`src/rtl/alu_unit_pkg.sv`:
```
// Shared processor definitions: ALU opcodes and ALU sequencer states.
// The control unit imports the same package to encode ALUOP.
package alu_unit_pkg;

  typedef enum logic [2:0] {
    OP_PASSB = 3'b000,
    OP_ADD   = 3'b001,
    OP_SUB   = 3'b010,
    OP_MUL   = 3'b011,
    OP_AND   = 3'b100,
    OP_OR    = 3'b101,
    OP_INCA  = 3'b110,
    OP_CLR   = 3'b111
  } alu_op_e;

  typedef enum logic [1:0] {
    IDLE = 2'd0,
    MUL  = 2'd1,
    DONE = 2'd2
  } alu_state_e;

endpackage

```
`src/rtl/alu_unit_mul_seq.sv`:
```
// Iterative shift-add multiplier: one partial product per edge, MUL_CYCLES edges per multiply.
// done is high during the edge that retires the final iteration; product is valid alongside it.
module alu_mul_seq #(
  parameter int WIDTH      = 16,
  parameter int MUL_CYCLES = WIDTH
) (
  input  logic               clk,
  input  logic               rst,
  input  logic               start,
  input  logic [WIDTH-1:0]   a,
  input  logic [WIDTH-1:0]   b,
  output logic               done,
  output logic [2*WIDTH-1:0] product
);

  localparam int CW = $clog2(MUL_CYCLES + 1);

  logic               running;
  logic [CW-1:0]      cnt;
  logic [2*WIDTH-1:0] mcand;
  logic [2*WIDTH-1:0] acc;
  logic [WIDTH-1:0]   mplier;

  // Product includes the iteration being retired this edge, so the caller
  // can capture the result without an extra cycle.
  assign product = mplier[0] ? (acc + mcand) : acc;
  assign done    = running && (cnt == CW'(MUL_CYCLES - 1));

  always_ff @(posedge clk) begin
    if (rst) begin
      running <= 1'b0;
      cnt     <= '0;
      acc     <= '0;
      mcand   <= '0;
      mplier  <= '0;
    end else if (running) begin
      acc    <= product;
      mcand  <= mcand << 1;
      mplier <= mplier >> 1;
      if (done) begin
        running <= 1'b0;
        cnt     <= '0;
      end else begin
        cnt <= cnt + 1'b1;
      end
    end else if (start) begin
      running <= 1'b1;
      cnt     <= '0;
      acc     <= '0;
      mcand   <= {{WIDTH{1'b0}}, a};
      mplier  <= b;
    end
  end

endmodule

```
`src/rtl/alu_unit.sv`:
```
// ALU with registered result/flags: single-cycle ops answer one edge after start, MUL after MUL_CYCLES more.
// No queueing: start is only accepted in IDLE; requests while busy or in DONE are dropped.
module alu_unit
  import alu_unit_pkg::*;
#(
  parameter int WIDTH      = 16,
  parameter int MUL_CYCLES = WIDTH
) (
  input  logic             clk,
  input  logic             rst,
  input  logic             start,
  input  logic [2:0]       ALUOP,
  input  logic [WIDTH-1:0] A_,
  input  logic [WIDTH-1:0] MUXOUT,
  output logic [WIDTH-1:0] ALUOUT,
  output logic             Z,
  output logic             C,
  output logic             busy,
  output logic             done
);

  alu_state_e         state;
  alu_op_e            op;
  logic               mul_start;
  logic               mul_done;
  logic [2*WIDTH-1:0] mul_product;
  logic [WIDTH-1:0]   res;
  logic               carry;
  logic [WIDTH:0]     wide;

  assign op        = alu_op_e'(ALUOP);
  assign mul_start = start && (state == IDLE) && (op == OP_MUL);

  alu_mul_seq #(
    .WIDTH      (WIDTH),
    .MUL_CYCLES (MUL_CYCLES)
  ) u_mul (
    .clk     (clk),
    .rst     (rst),
    .start   (mul_start),
    .a       (A_),
    .b       (MUXOUT),
    .done    (mul_done),
    .product (mul_product)
  );

  always_comb begin
    res   = '0;
    carry = 1'b0;
    wide  = '0;
    case (op)
      OP_PASSB: res = MUXOUT;
      OP_ADD: begin
        wide  = {1'b0, A_} + {1'b0, MUXOUT};
        res   = wide[WIDTH-1:0];
        carry = wide[WIDTH];
      end
      OP_SUB: begin
        res   = A_ - MUXOUT;
        carry = (A_ < MUXOUT);
      end
      OP_AND:  res = A_ & MUXOUT;
      OP_OR:   res = A_ | MUXOUT;
      OP_INCA: begin
        wide  = {1'b0, A_} + (WIDTH+1)'(1);
        res   = wide[WIDTH-1:0];
        carry = wide[WIDTH];
      end
      default: res = '0;  // CLR, and MUL which retires through the multiplier
    endcase
  end

  always_ff @(posedge clk) begin
    if (rst) begin
      state  <= IDLE;
      ALUOUT <= '0;
      Z      <= 1'b1;
      C      <= 1'b0;
      busy   <= 1'b0;
      done   <= 1'b0;
    end else begin
      done <= 1'b0;
      case (state)
        IDLE: begin
          if (start) begin
            if (op == OP_MUL) begin
              state <= MUL;
              busy  <= 1'b1;
            end else begin
              ALUOUT <= res;
              Z      <= (res == '0);
              C      <= carry;
              done   <= 1'b1;
              state  <= DONE;
            end
          end
        end
        MUL: begin
          if (mul_done) begin
            ALUOUT <= mul_product[WIDTH-1:0];
            Z      <= (mul_product[WIDTH-1:0] == '0);
            C      <= |mul_product[2*WIDTH-1:WIDTH];
            done   <= 1'b1;
            busy   <= 1'b0;
            state  <= DONE;
          end
        end
        default: state <= IDLE;  // DONE: one cycle, start dropped
      endcase
    end
  end

endmodule

```
`config.mk`:
```
export PLATFORM = asap7
export DESIGN_NAME = alu_unit
export DESIGN_NICKNAME = d
export VERILOG_FILES = /design/src/rtl/alu_unit_pkg.sv /design/src/rtl/alu_unit_mul_seq.sv /design/src/rtl/alu_unit.sv
export SDC_FILE = /design/constraint.sdc
export NUM_CORES = 1
export LEC_CHECK = 0
export ABC_AREA = 1
export BUFFER_PORTS_ARGS = -buffer_cell BUFx2_ASAP7_75t_R
export CAP_MARGIN = 20
export CORE_UTILIZATION = 57
export CORNER = BC
export CTS_BUF_LIST = BUFx4_ASAP7_75t_R BUFx8_ASAP7_75t_R BUFx16f_ASAP7_75t_R
export DETAILED_ROUTE_END_ITERATION = 12
export HOLD_SLACK_MARGIN = 3.0
export MAX_ROUTING_LAYER = M5
export PLACE_DENSITY = 0.9
export SLEW_MARGIN = 20
export SYNTH_ARGS = -nofsm -noshare
export SYNTH_HDL_FRONTEND = slang
export SYNTH_SLANG_ARGS = --single-unit
```
`constraint.sdc`:
```
# times in ps, capacitances in fF
create_clock -name clk -period 280 [get_ports clk]
set_input_delay 0 -clock clk [delete_from_list [all_inputs] [get_ports clk]]
set_output_delay 0 -clock clk [all_outputs]
set_load 2 [all_outputs]
```
`asap7_excerpts/config.mk`:
```
# Excerpt of asap7/config.mk
# A value set with ?= is a default, which the design's own settings replace.
export DONT_USE_CELLS          = *x1p*_ASAP7* *xp*_ASAP7*
export DONT_USE_CELLS          += SDF* ICG*
export MIN_ROUTING_LAYER       ?= M2
export MIN_CLK_ROUTING_LAYER   ?= M4
export MAX_ROUTING_LAYER       ?= M7
```
`asap7_excerpts/tech.lef`:
```
# Excerpt of asap7/lef/asap7_tech_1x_201209.lef
LAYER M1
  TYPE ROUTING ;
  DIRECTION VERTICAL ;
  PITCH 0.036 ;
  WIDTH 0.018 ;
END M1
LAYER M2
  TYPE ROUTING ;
  DIRECTION HORIZONTAL ;
  WIDTH 0.018 ;
  PITCH 0.045 0.036 ;
END M2
LAYER M3
  TYPE ROUTING ;
  DIRECTION VERTICAL ;
  PITCH 0.036 ;
  WIDTH 0.018 ;
END M3
LAYER M4
  TYPE ROUTING ;
  DIRECTION HORIZONTAL ;
  PITCH 0.048 ;
  WIDTH 0.024 ;
END M4
LAYER M5
  TYPE ROUTING ;
  DIRECTION VERTICAL ;
  PITCH 0.048 ;
  WIDTH 0.024 ;
END M5
LAYER M6
  TYPE ROUTING ;
  DIRECTION HORIZONTAL ;
  PITCH 0.064 ;
  WIDTH 0.032 ;
END M6
LAYER M7
  TYPE ROUTING ;
  DIRECTION VERTICAL ;
  PITCH 0.064 ;
  WIDTH 0.032 ;
  TYPE ROUTING ;
  DIRECTION VERTICAL ;
END M7
# Excerpt of asap7/lef/asap7sc7p5t_28_R_1x_220121a.lef
SITE asap7sc7p5t
  CLASS CORE ;
  SIZE 0.054 BY 0.270 ;
END asap7sc7p5t
```
`asap7_excerpts/setRC.tcl`:
```
# Excerpt of asap7/setRC.tcl
# kohm/um and fF/um, for estimates until the routed wires are extracted.
set_layer_rc -layer M2 -resistance 4.62311E-02 -capacitance 1.84542E-01
set_layer_rc -layer M3 -resistance 3.63251E-02 -capacitance 1.53955E-01
set_layer_rc -layer M4 -resistance 2.03083E-02 -capacitance 1.89434E-01
set_layer_rc -layer M5 -resistance 1.93005E-02 -capacitance 1.71593E-01
set_layer_rc -layer M6 -resistance 1.18619E-02 -capacitance 1.76146E-01
set_layer_rc -layer M7 -resistance 1.25311E-02 -capacitance 1.47030E-01
set_wire_rc -signal -resistance 3.23151E-02 -capacitance 1.73323E-01
set_wire_rc -clock -resistance 5.13971E-02 -capacitance 1.44549E-01
```
`asap7_excerpts/cells.lib`:
```
/* Excerpt of the cell library that the flow read, with its values unchanged. It holds, for a
   selection of cell families, the type with the most total area after synthesis. Some cells of the
   worst setup path after synthesis are included. Some of that path's arcs have their delay table,
   with only the index points near the path's slews and loads. The other tables are samples, cut to
   their first index points. All files have the units and conditions of the first. Other cells,
   attributes and tables are omitted. */
/* asap7/lib/NLDM/asap7sc7p5t_AO_RVT_FF_nldm_211120.lib.gz */
library (asap7sc7p5t_AO_RVT_FF_nldm_211120) {
  delay_model : table_lookup;
  capacitive_load_unit (1,ff);
  leakage_power_unit : "1pW";
  time_unit : "1ps";
  voltage_unit : "1V";
  input_threshold_pct_fall : 50;
  input_threshold_pct_rise : 50;
  nom_temperature : 0;
  nom_voltage : 0.77;
  output_threshold_pct_fall : 50;
  output_threshold_pct_rise : 50;
  slew_lower_threshold_pct_fall : 10;
  slew_lower_threshold_pct_rise : 10;
  slew_upper_threshold_pct_fall : 90;
  slew_upper_threshold_pct_rise : 90;
  operating_conditions (PVT_0P77V_0C) {
    process : 1;
    temperature : 0;
    voltage : 0.77;
  }
  cell (AOI21x1_ASAP7_75t_R) {
    area : 0.11664;
    leakage_power () {
      value : 80.7926;
    }
    pin (Y) {
      direction : output;
      function : "(!A1 * !B) + (!A2 * !B)";
    }
    pin (A1) {
      direction : input;
      capacitance : 1.23979;
    }
    pin (A2) {
      direction : input;
      capacitance : 1.08977;
    }
    pin (B) {
      direction : input;
      capacitance : 1.24162;
    }
  }
}
/* asap7/lib/NLDM/asap7sc7p5t_INVBUF_RVT_FF_nldm_220122.lib.gz */
library (asap7sc7p5t_INVBUF_RVT_FF_nldm_211120) {
  lu_table_template (delay_template_7x7_x1) {
    variable_1 : input_net_transition;
    variable_2 : total_output_net_capacitance;
  }
  cell (INVx1_ASAP7_75t_R) {
    area : 0.04374;
    pin (Y) {
      direction : output;
      function : "!A";
      timing () {
        related_pin : "A";
        timing_sense : negative_unate;
        timing_type : combinational;
        cell_fall (delay_template_7x7_x1) {
          index_1 ("20, 40");
          index_2 ("1.44, 2.88, 5.76");
          values ( \
            "10.1602, 14.3589, 21.2492", \
            "13.0167, 18.6943, 27.2499" \
          );
        }
      }
    }
    pin (A) {
      direction : input;
      capacitance : 0.683716;
    }
  }
}
/* asap7/lib/NLDM/asap7sc7p5t_SIMPLE_RVT_FF_nldm_211120.lib.gz */
library (asap7sc7p5t_SIMPLE_RVT_FF_nldm_250407) {
  lu_table_template (delay_template_7x7) {
    variable_1 : input_net_transition;
    variable_2 : total_output_net_capacitance;
  }
  cell (NAND2x1_ASAP7_75t_R) {
    area : 0.08748;
    cell_leakage_power : 73.0228;
    leakage_power () {
      value : 73.0228;
    }
    pin (Y) {
      direction : output;
      function : "(!A) + (!B)";
      timing () {
        related_pin : "B";
        timing_sense : negative_unate;
        timing_type : combinational;
        cell_fall (delay_template_7x7) {
          index_1 ("10, 20");
          index_2 ("0.72, 1.44");
          values ( \
            "6.2146, 8.04685", \
            "7.52647, 9.95867" \
          );
        }
      }
    }
    pin (A) {
      direction : input;
      capacitance : 1.07898;
    }
    pin (B) {
      direction : input;
      capacitance : 1.08055;
    }
  }
  cell (NOR2x1_ASAP7_75t_R) {
    area : 0.08748;
    cell_leakage_power : 45.8729;
    leakage_power () {
      value : 45.8729;
    }
    pin (Y) {
      direction : output;
      function : "(!A * !B)";
    }
    pin (A) {
      direction : input;
      capacitance : 1.08944;
    }
    pin (B) {
      direction : input;
      capacitance : 1.10419;
    }
  }
  cell (NOR3x1_ASAP7_75t_R) {
    area : 0.16038;
    pin (Y) {
      direction : output;
      function : "(!A * !B * !C)";
      timing () {
        related_pin : "B";
        timing_sense : negative_unate;
        timing_type : combinational;
        cell_fall (delay_template_7x7) {
          index_1 ("20, 40, 80");
          index_2 ("0.72, 1.44, 2.88");
          values ( \
            "12.4117, 14.5672, 18.2707", \
            "15.9457, 18.6904, 23.5015", \
            "20.7883, 24.4235, 30.5755" \
          );
        }
      }
    }
    pin (A) {
      direction : input;
      capacitance : 1.43523;
    }
    pin (B) {
      direction : input;
      capacitance : 1.39649;
    }
    pin (C) {
      direction : input;
      capacitance : 1.3572;
    }
  }
  cell (XOR2x2_ASAP7_75t_R) {
    area : 0.16038;
    pin (Y) {
      direction : output;
      function : "(A * !B) + (!A * B)";
      timing () {
        related_pin : "A";
        timing_sense : non_unate;
        timing_type : combinational;
        cell_rise (delay_template_7x7) {
          index_1 ("5, 10, 20");
          index_2 ("1.44, 2.88, 5.76");
          values ( \
            "23.4709, 26.0977, 30.5693", \
            "24.9618, 27.5928, 32.0635", \
            "27.5547, 30.1879, 34.6614" \
          );
        }
      }
    }
    pin (A) {
      direction : input;
      capacitance : 0.995826;
    }
    pin (B) {
      direction : input;
      capacitance : 1.08174;
    }
  }
}
/* asap7/lib/NLDM/asap7sc7p5t_SEQ_RVT_FF_nldm_220123.lib */
library (asap7sc7p5t_SEQ_RVT_FF_nldm_220123) {
  lu_table_template (delay_template_7x7) {
    variable_1 : input_net_transition;
    variable_2 : total_output_net_capacitance;
  }
  power_lut_template (passive_power_template_7x1) {
    variable_1 : input_transition_time;
  }
  cell (DFFHQNx1_ASAP7_75t_R) {
    area : 0.2916;
    leakage_power () {
      value : 150.698;
    }
    pin (QN) {
      direction : output;
      function : "IQN";
      timing () {
        related_pin : "CLK";
        timing_sense : non_unate;
        timing_type : rising_edge;
        cell_rise (delay_template_7x7) {
          index_1 ("5, 10");
          index_2 ("2.88, 5.76");
          values ( \
            "42.5329, 51.6495", \
            "44.0722, 53.2093" \
          );
        }
      }
    }
    pin (CLK) {
      direction : input;
      capacitance : 0.52201;
      internal_power () {
        when : "(!D * !QN)";
        fall_power (passive_power_template_7x1) {
          index_1 ("5, 10");
          values ( \
            "0.729938, 0.724046" \
          );
        }
      }
    }
    pin (D) {
      direction : input;
      capacitance : 0.62135;
    }
    ff (IQN,IQNN) {
      clocked_on : "CLK";
      next_state : "!D";
    }
  }
}
```
## Word level (Yosys, flattened, before mapping)

Cells that the tools add are included.

| storage, ports and cells | value |
|---|---|
| bits in registers | 108 |
| input bits | 38 |
| output and inout bits | 20 |
| logic and storage cells | 86 |

| operators by class | value |
|---|---|
| add/sub/neg operators | 5 |
| $lt $le $gt $ge | 1 |
| eq/ne operators | 12 |
| mux-type cells | 39 |
| bitwise logic cells | 2 |
| reductions and logical operators | 14 |

Operator list:

| operator | count |
|---|---|
| 32-bit two-way mux | 5 |
| 16-bit case mux with 6 select lines | 1 |
| 16-bit two-way mux | 3 |
| 32-bit adder | 1 |
| 16-bit zero test | 2 |
| 16-bit case mux with 2 select lines | 1 |
| 15-bit two-way mux | 2 |
| 16-bit by 1-bit adder with 17-bit output, second input constant | 1 |
| 16-bit by 16-bit adder with 17-bit output | 1 |
| 16-bit AND | 1 |
| 16-bit < comparator | 1 |
| 16-bit OR | 1 |
| 16-bit OR reduction | 1 |
| 16-bit subtractor | 1 |
| 1-bit two-way mux | 15 |
| 5-bit two-way mux | 3 |
| 3-bit == test, second input constant | 3 |
| 1-bit case mux with 2 select lines | 4 |
| 4-bit AND reduction | 2 |
| 3-bit by 2-bit == test with 1-bit output, second input constant | 2 |
| 2-bit two-way mux | 3 |
| 2-bit != test, second input constant | 3 |
| 5-bit by 1-bit adder with 5-bit output, second input constant | 1 |
| 5-bit by 4-bit == test with 1-bit output, second input constant | 1 |
| other kinds (11) | 14 |

## Longest topological paths before layout

| logic depth | value |
|---|---|
| word-level depth | 6 |
| gate-level depth with buffers | 18 |

## Modules after synthesis

From an unflattened synthesis, not the netlist that was laid out.

| unflattened totals | value |
|---|---|
| cell total of the unflattened synthesis | 1,716 |
| area, all modules | 188.446 µm² |

By module, submodules not included:

| module | instances | cells an instance | area an instance (µm²) | sequential area each (µm²) |
|---|---|---|---|---|
| alu_mul_seq | 1 | 1,024 | 117.194 | 25.078 |
| alu_unit | 1 | 692 | 71.252 | 6.415 |

## Worst setup path after synthesis

No wires, ideal clock.

| timing path | value |
|---|---|
| path kind | reg2reg |
| start point | register u_mul.mcand[1] |
| end point | register C |
| library setup time | 15.1 ps |
| arrival time | 254.8 ps |
| required time | 264.9 ps |
| path slack | 10.1 ps |
| stages on the path, launching flop included | 15 |
| path buffers | 0 |
| cell sequence | DFFHQNx1 INVx1 FAx1 INVx1 NAND2x1 NOR2x1 OAI21x1 NOR3x1 OAI21x1 NAND2x1 XOR2x2 AOI21x1 NAND3x1 NOR3x1 OAI21x1 |

| between the ends | value |
|---|---|
| word-level cells in the longest chain between the ends | 5 |

Ends and longest elaborated chain:

| what | line | source |
|---|---|---|
| start, declared | alu_unit_mul_seq.sv:20 | `logic [2*WIDTH-1:0] mcand;` |
| start signal, assigned | alu_unit_mul_seq.sv:38 | `mcand <= mcand << 1;` |
| start signal, assigned | alu_unit_mul_seq.sv:50 | `mcand <= {{WIDTH{1'b0}}, a};` |
| 32-bit adder | alu_unit_mul_seq.sv:26 | `assign product = mplier[0] ? (acc + mcand) : acc;` |
| 32-bit two-way mux | alu_unit_mul_seq.sv:26 |  |
| 16-bit OR reduction | alu_unit.sv:102 | `C <= \|mul_product[2*WIDTH-1:WIDTH];` |
| 1-bit two-way mux | alu_unit.sv:99 | `if (mul_done) begin` |
| 1-bit case mux with 2 select lines | alu_unit.sv:83 | `case (state)` |
| end signal, assigned | alu_unit.sv:92 | `C <= carry;` |
| end signal, assigned | alu_unit.sv:102 |  |
| end, declared | alu_unit.sv:17 | `output logic C,` |

No other way between the ends. The select of a mux whose other input is x is not followed.
A chain may end at the register's enable or synchronous reset.

## Worst setup path in the final report

| timing path | value |
|---|---|
| start point | register u_mul.acc[0] |
| end point | register C |

| between the ends | value |
|---|---|
| word-level cells in the longest chain between the ends | 5 |

Ends and longest elaborated chain:

| what | line | source |
|---|---|---|
| start, declared | alu_unit_mul_seq.sv:21 | `logic [2*WIDTH-1:0] acc;` |
| start signal, assigned | alu_unit_mul_seq.sv:37 | `acc <= product;` |
| 32-bit adder | alu_unit_mul_seq.sv:26 |  |
| 32-bit two-way mux | alu_unit_mul_seq.sv:26 |  |
| 16-bit OR reduction | alu_unit.sv:102 |  |
| 1-bit two-way mux | alu_unit.sv:99 |  |
| 1-bit case mux with 2 select lines | alu_unit.sv:83 |  |

No other way between the ends. The select of a mux whose other input is x is not followed.

## Cells and area after synthesis, for the excerpt's cell types

Cells by type:

| library cell | count | total area (µm²) |
|---|---|---|
| DFFHQNx1 | 108 | 31.493 |
| NOR2x1 | 183 | 16.009 |
| NAND2x1 | 165 | 14.434 |
| AOI21x1 | 109 | 12.714 |
| INVx1 | 228 | 9.973 |
| XOR2x2 | 55 | 8.821 |
| NOR3x1 | 7 | 1.123 |
| other types (35) | 703 | 75.277 |
| all cells | 1,558 | 169.842 |

## Slew, load and delay along the worst setup path after synthesis

No wires, ideal clock.

| launch | value |
|---|---|
| path kind | reg2reg |
| launch clock arrival | 0.0 ps |

Arc by arc:

| library cell | timing arc | edges | input transition (ps) | load (fF) | cell delay (ps) |
|---|---|---|---|---|---|
| DFFHQNx1 | CLK->QN | rise->rise | 0.0 | 4.20 | 45.2 |
| INVx1 | A->Y | rise->fall | 33.3 | 3.16 | 18.0 |
| FAx1 | B->CON | fall->rise | 22.7 | 0.68 | 19.8 |
| INVx1 | A->Y | rise->fall | 27.5 | 2.13 | 13.5 |
| NAND2x1 | A->Y | fall->rise | 16.7 | 3.26 | 18.6 |
| NOR2x1 | B->Y | rise->fall | 25.7 | 1.22 | 11.5 |
| OAI21x1 | A1->Y | fall->rise | 13.4 | 3.43 | 17.2 |
| NOR3x1 | A->Y | rise->fall | 26.2 | 3.26 | 19.0 |
| OAI21x1 | A2->Y | fall->rise | 25.7 | 1.08 | 12.5 |
| NAND2x1 | B->Y | rise->fall | 16.0 | 1.00 | 7.8 |
| XOR2x2 | A->Y | fall->rise | 9.9 | 1.09 | 24.3 |
| AOI21x1 | A2->Y | rise->fall | 8.0 | 2.52 | 10.3 |
| NAND3x1 | A->Y | fall->rise | 22.2 | 1.35 | 14.0 |
| NOR3x1 | B->Y | rise->fall | 20.4 | 1.08 | 13.6 |
| OAI21x1 | A2->Y | fall->rise | 15.2 | 0.62 | 9.5 |

| end of the path | value |
|---|---|
| arrival time | 254.8 ps |
| required time | 264.9 ps |
| path slack | 10.1 ps |

==> results.json <==
{
  "nets": 1744,
  "slew-limit-headroom_pct": 64.8,
  "async_flop_share_pct": 0,
  "p_per_area_mw_per_mm2": 7720,
  "design_area_um2": 186,
  "clk_path_buf_depth": 2,
  "use_m4_pct": 1.37,
  "power_w": 0.00144,
  "cts_buffers": 9,
  "cts_root_buf": "BUFx4",
  "syn_inst": 1558,
  "first_pass_iters": 6,
  "ys_seq_area_share_pct": 18.5,
  "ios": 58,
  "grt_max_degree": 61,
  "drive_gt1_share_pct": 34.3,
  "tightest_slew_ps": 113,
  "die_area_um2": 371,
  "clock_latency_ps": 55,
  "clock.fmax_ghz": 3.55,
  "grt_pass1_vias": 12700,
  "hold_path_depth": 5,
  "drc": 0,
  "wl_m4_um": 384,
  "clock-sinks": 108,
  "die_h_um": 19.3,
  "synth_warnings": 1,
  "core-area_um2": 293,
  "synth_cell_types": 42,
  "grt_use_m2_pct": 27.5,
  "overflow": 0,
  "worstSetupStartpointType": "flip-flop",
  "yosys-top-cells-count": "INVx1 (228), NOR2x1 (183), NAND2x1 (165), AND2x2 (144), AO21x1 (110)",
  "post_drt_wl_per_cell_um": 2.07,
  "final.setup.worst_slack_ps": -1.54,
  "skew_ps": 7.14,
  "worst_r2r_endpoint": "C$_SDFFE_PP0P_",
  "cp.required_ps": 322,
  "ys.flop_type": "DFFHQNx1",
  "vdd_drop_max_uv": 4780,
  "cts_tree": "done",
  "syn_avg_cell_area_um2": 0.109,
  "worstPathMaxFanout": 3,
  "wl_m3_mm": 2.09,
  "hp-start": "MUXOUT[0]",
  "wl_m2_mm": 1.22,
  "syn2layout_area_growth_pct": 9.52,
  "report.final.slew_viol_count": 0,
  "fin_crit_ps": 282,
  "violations": "negative setup slack",
  "synth.largest_area_cell": "DFFHQNx1",
  "placed_area_um2": 177,
  "rows": 63,
  "r2r-start": "u_mul.acc[0]$_SDFFE_PP0P_",
  "reg2reg_depth": 14,
  "clkTransAtPathRegs_ps": 32,
  "cts_max_level": 3,
  "synth_top_area_share_pct": 18.5,
  "worstHoldEndpoint": "u_mul.mplier[0]$_SDFFE_PP0P_",
  "status": "finished, violations left",
  "gp_congestion": 0.705,
  "antenna_cells": 0,
  "syn-num-nets": 1599,
  "path_class": "flip-flop to flip-flop",
  "vias": 13400,
  "maxCapViolations": 0,
  "synth_most_common_cell": "INVx1",
  "grt_use_m3_pct": 29.2,
  "routed_via_density": 7.30,
  "grt-busiest-layer": "M3",
  "start_util_pct": 58.0,
  "drt_iter0_drc": 316,
  "min-delay-path-class": "input pin to flip-flop",
  "port_buffers": 57,
  "ys_top_cells_by_area": "DFFHQNx1 (19%), NOR2x1 (9.4%), NAND2x1 (8.5%), AOI21x1 (7.5%), AND2x2 (7.4%)",
  "die_w_um": 19.3,
  "synth_area_um2": 170,
  "finalSetupViolCount": 1,
  "crit_path_end_kind": "flip-flop",
  "hold_viol": 0,
  "wl_mm": 3.80,
  "dp_hpwl_mm": 3.00,
  "p_leak_nw": 127,
  "cp_data_arrival_time_ps": 323,
  "min_period_over_period_pct": 101,
  "reg2reg_slack_ps": -2,
  "grt_usage_pct": 16.5,
  "grt_pass1_wl_mm": 6.12,
  "ys_ff_latch": 108,
  "rsz0062_at_grt": "true",
  "ant_nets": 0
}
sequential cells by signal, summed over array words and instances (netlist names):
name / count
u_mul.acc: 32
u_mul.mcand: 32
ALUOUT: 16
u_mul.mplier: 16
u_mul.cnt: 5
state: 2
C: 1
Z: 1
busy: 1
done: 1
u_mul.running: 1
cells in the final DEF, fill, tap and decap left out, drive strengths merged, types with 44 or more instances in the layout:
cell type / synthesis / layout
OAI21: 83 / 83
AO21: 111 / 111
AND2: 148 / 148
OA21: 67 / 67
XOR2: 61 / 61
INV: 246 / 249
NAND2: 174 / 174
BUF: 61 / 205
NOR2: 190 / 190
AOI21: 109 / 109
AO22: 44 / 44
DFFHQN: 108 / 108
routing by layer:
layer  part of all wire, %  vias to the layer above
M2                      32                     7149
M5                     2.9                        0
M1                       -                     5291
M3                      55                      867
M7                       0                        -
M6                       0                        0
M4                      10                       85
through the flow:
step           util [%]  hold slack, ps  TNS [ps]  setup slack (ps)  cells
3_3_place_gp       60.3            24.5         0              5.30   1728
6_report           63.5            4.02     -1.54             -1.54   1834
3_5_place_dp       60.3            24.0         0              3.95   1728
2_1_floorplan         -            5.57         0              10.1   1558
5_1_grt            63.5            4.97     -8.87             -6.31   1834
4_1_cts            63.0            3.88         0              2.76   1820
cell type report:
type	count	area (um2)
Fill cell	1339	107
Timing Repair Buffer	195	15.4
Multi-Input combinational cell	1143	122
Inverter	246	11.1
Tap cell	126	3.67
Clock buffer	10	1.02
Clock inverter	6	1.33
Sequential cell	108	31.6
where the power goes:
part,internal (W),switching (W)
logic,0.000201,0.000269
clock network,0.000112,0.000239
registers,0.000604,0.0000110
total,0.000917,0.000519
timing repair:
item,4_1_cts,5_1_grt
endpoints found under the setup margin,0,3
setup buffers,0,14
hold endpoints to repair,41,0
resized for setup,0,7
hold buffers,76,0
worst max-delay path, cell delays in order, from the launching register on:
cell and delay [ps]:
DFFHQNx1 45, NOR2x1 16, FAx1 18, INVx1 14, NAND2x1 18, NOR2x1 12, OAI21x1 19, NOR3x1 24
OAI21x1 14, NAND2x1 9, XOR2x2 25, AOI21x1 11, NAND3x1 16, NOR3x1 15, OAI21x1 10
cell families after synthesis:
family,share of synthesized area [%]
AOI/OAI and AO/OA,31.2
xor gates and xnor gates,8.68
adders and majority gates,0.901
buffers and inverters,9.71
DFF,18.5
and+or+nand+nor,31.0
worst max-delay path by stage:
stage               slack, ps             end  cells past startpoint                         from
global route               -6  C$_SDFFE_PP0P_                     15   u_mul.acc[24]$_SDFFE_PP0P_
global placement            5  Z$_SDFFE_PP1P_                     13    u_mul.acc[8]$_SDFFE_PP0P_
detailed placement          4  Z$_SDFFE_PP1P_                     13    u_mul.acc[8]$_SDFFE_PP0P_
CTS                         3  Z$_SDFFE_PP1P_                     13    u_mul.acc[8]$_SDFFE_PP0P_
floorplan                  10  C$_SDFFE_PP0P_                     14  u_mul.mcand[1]$_SDFFE_PP0P_
finish                     -2  C$_SDFFE_PP0P_                     14    u_mul.acc[0]$_SDFFE_PP0P_
Power figures use the tool's default switching activity.
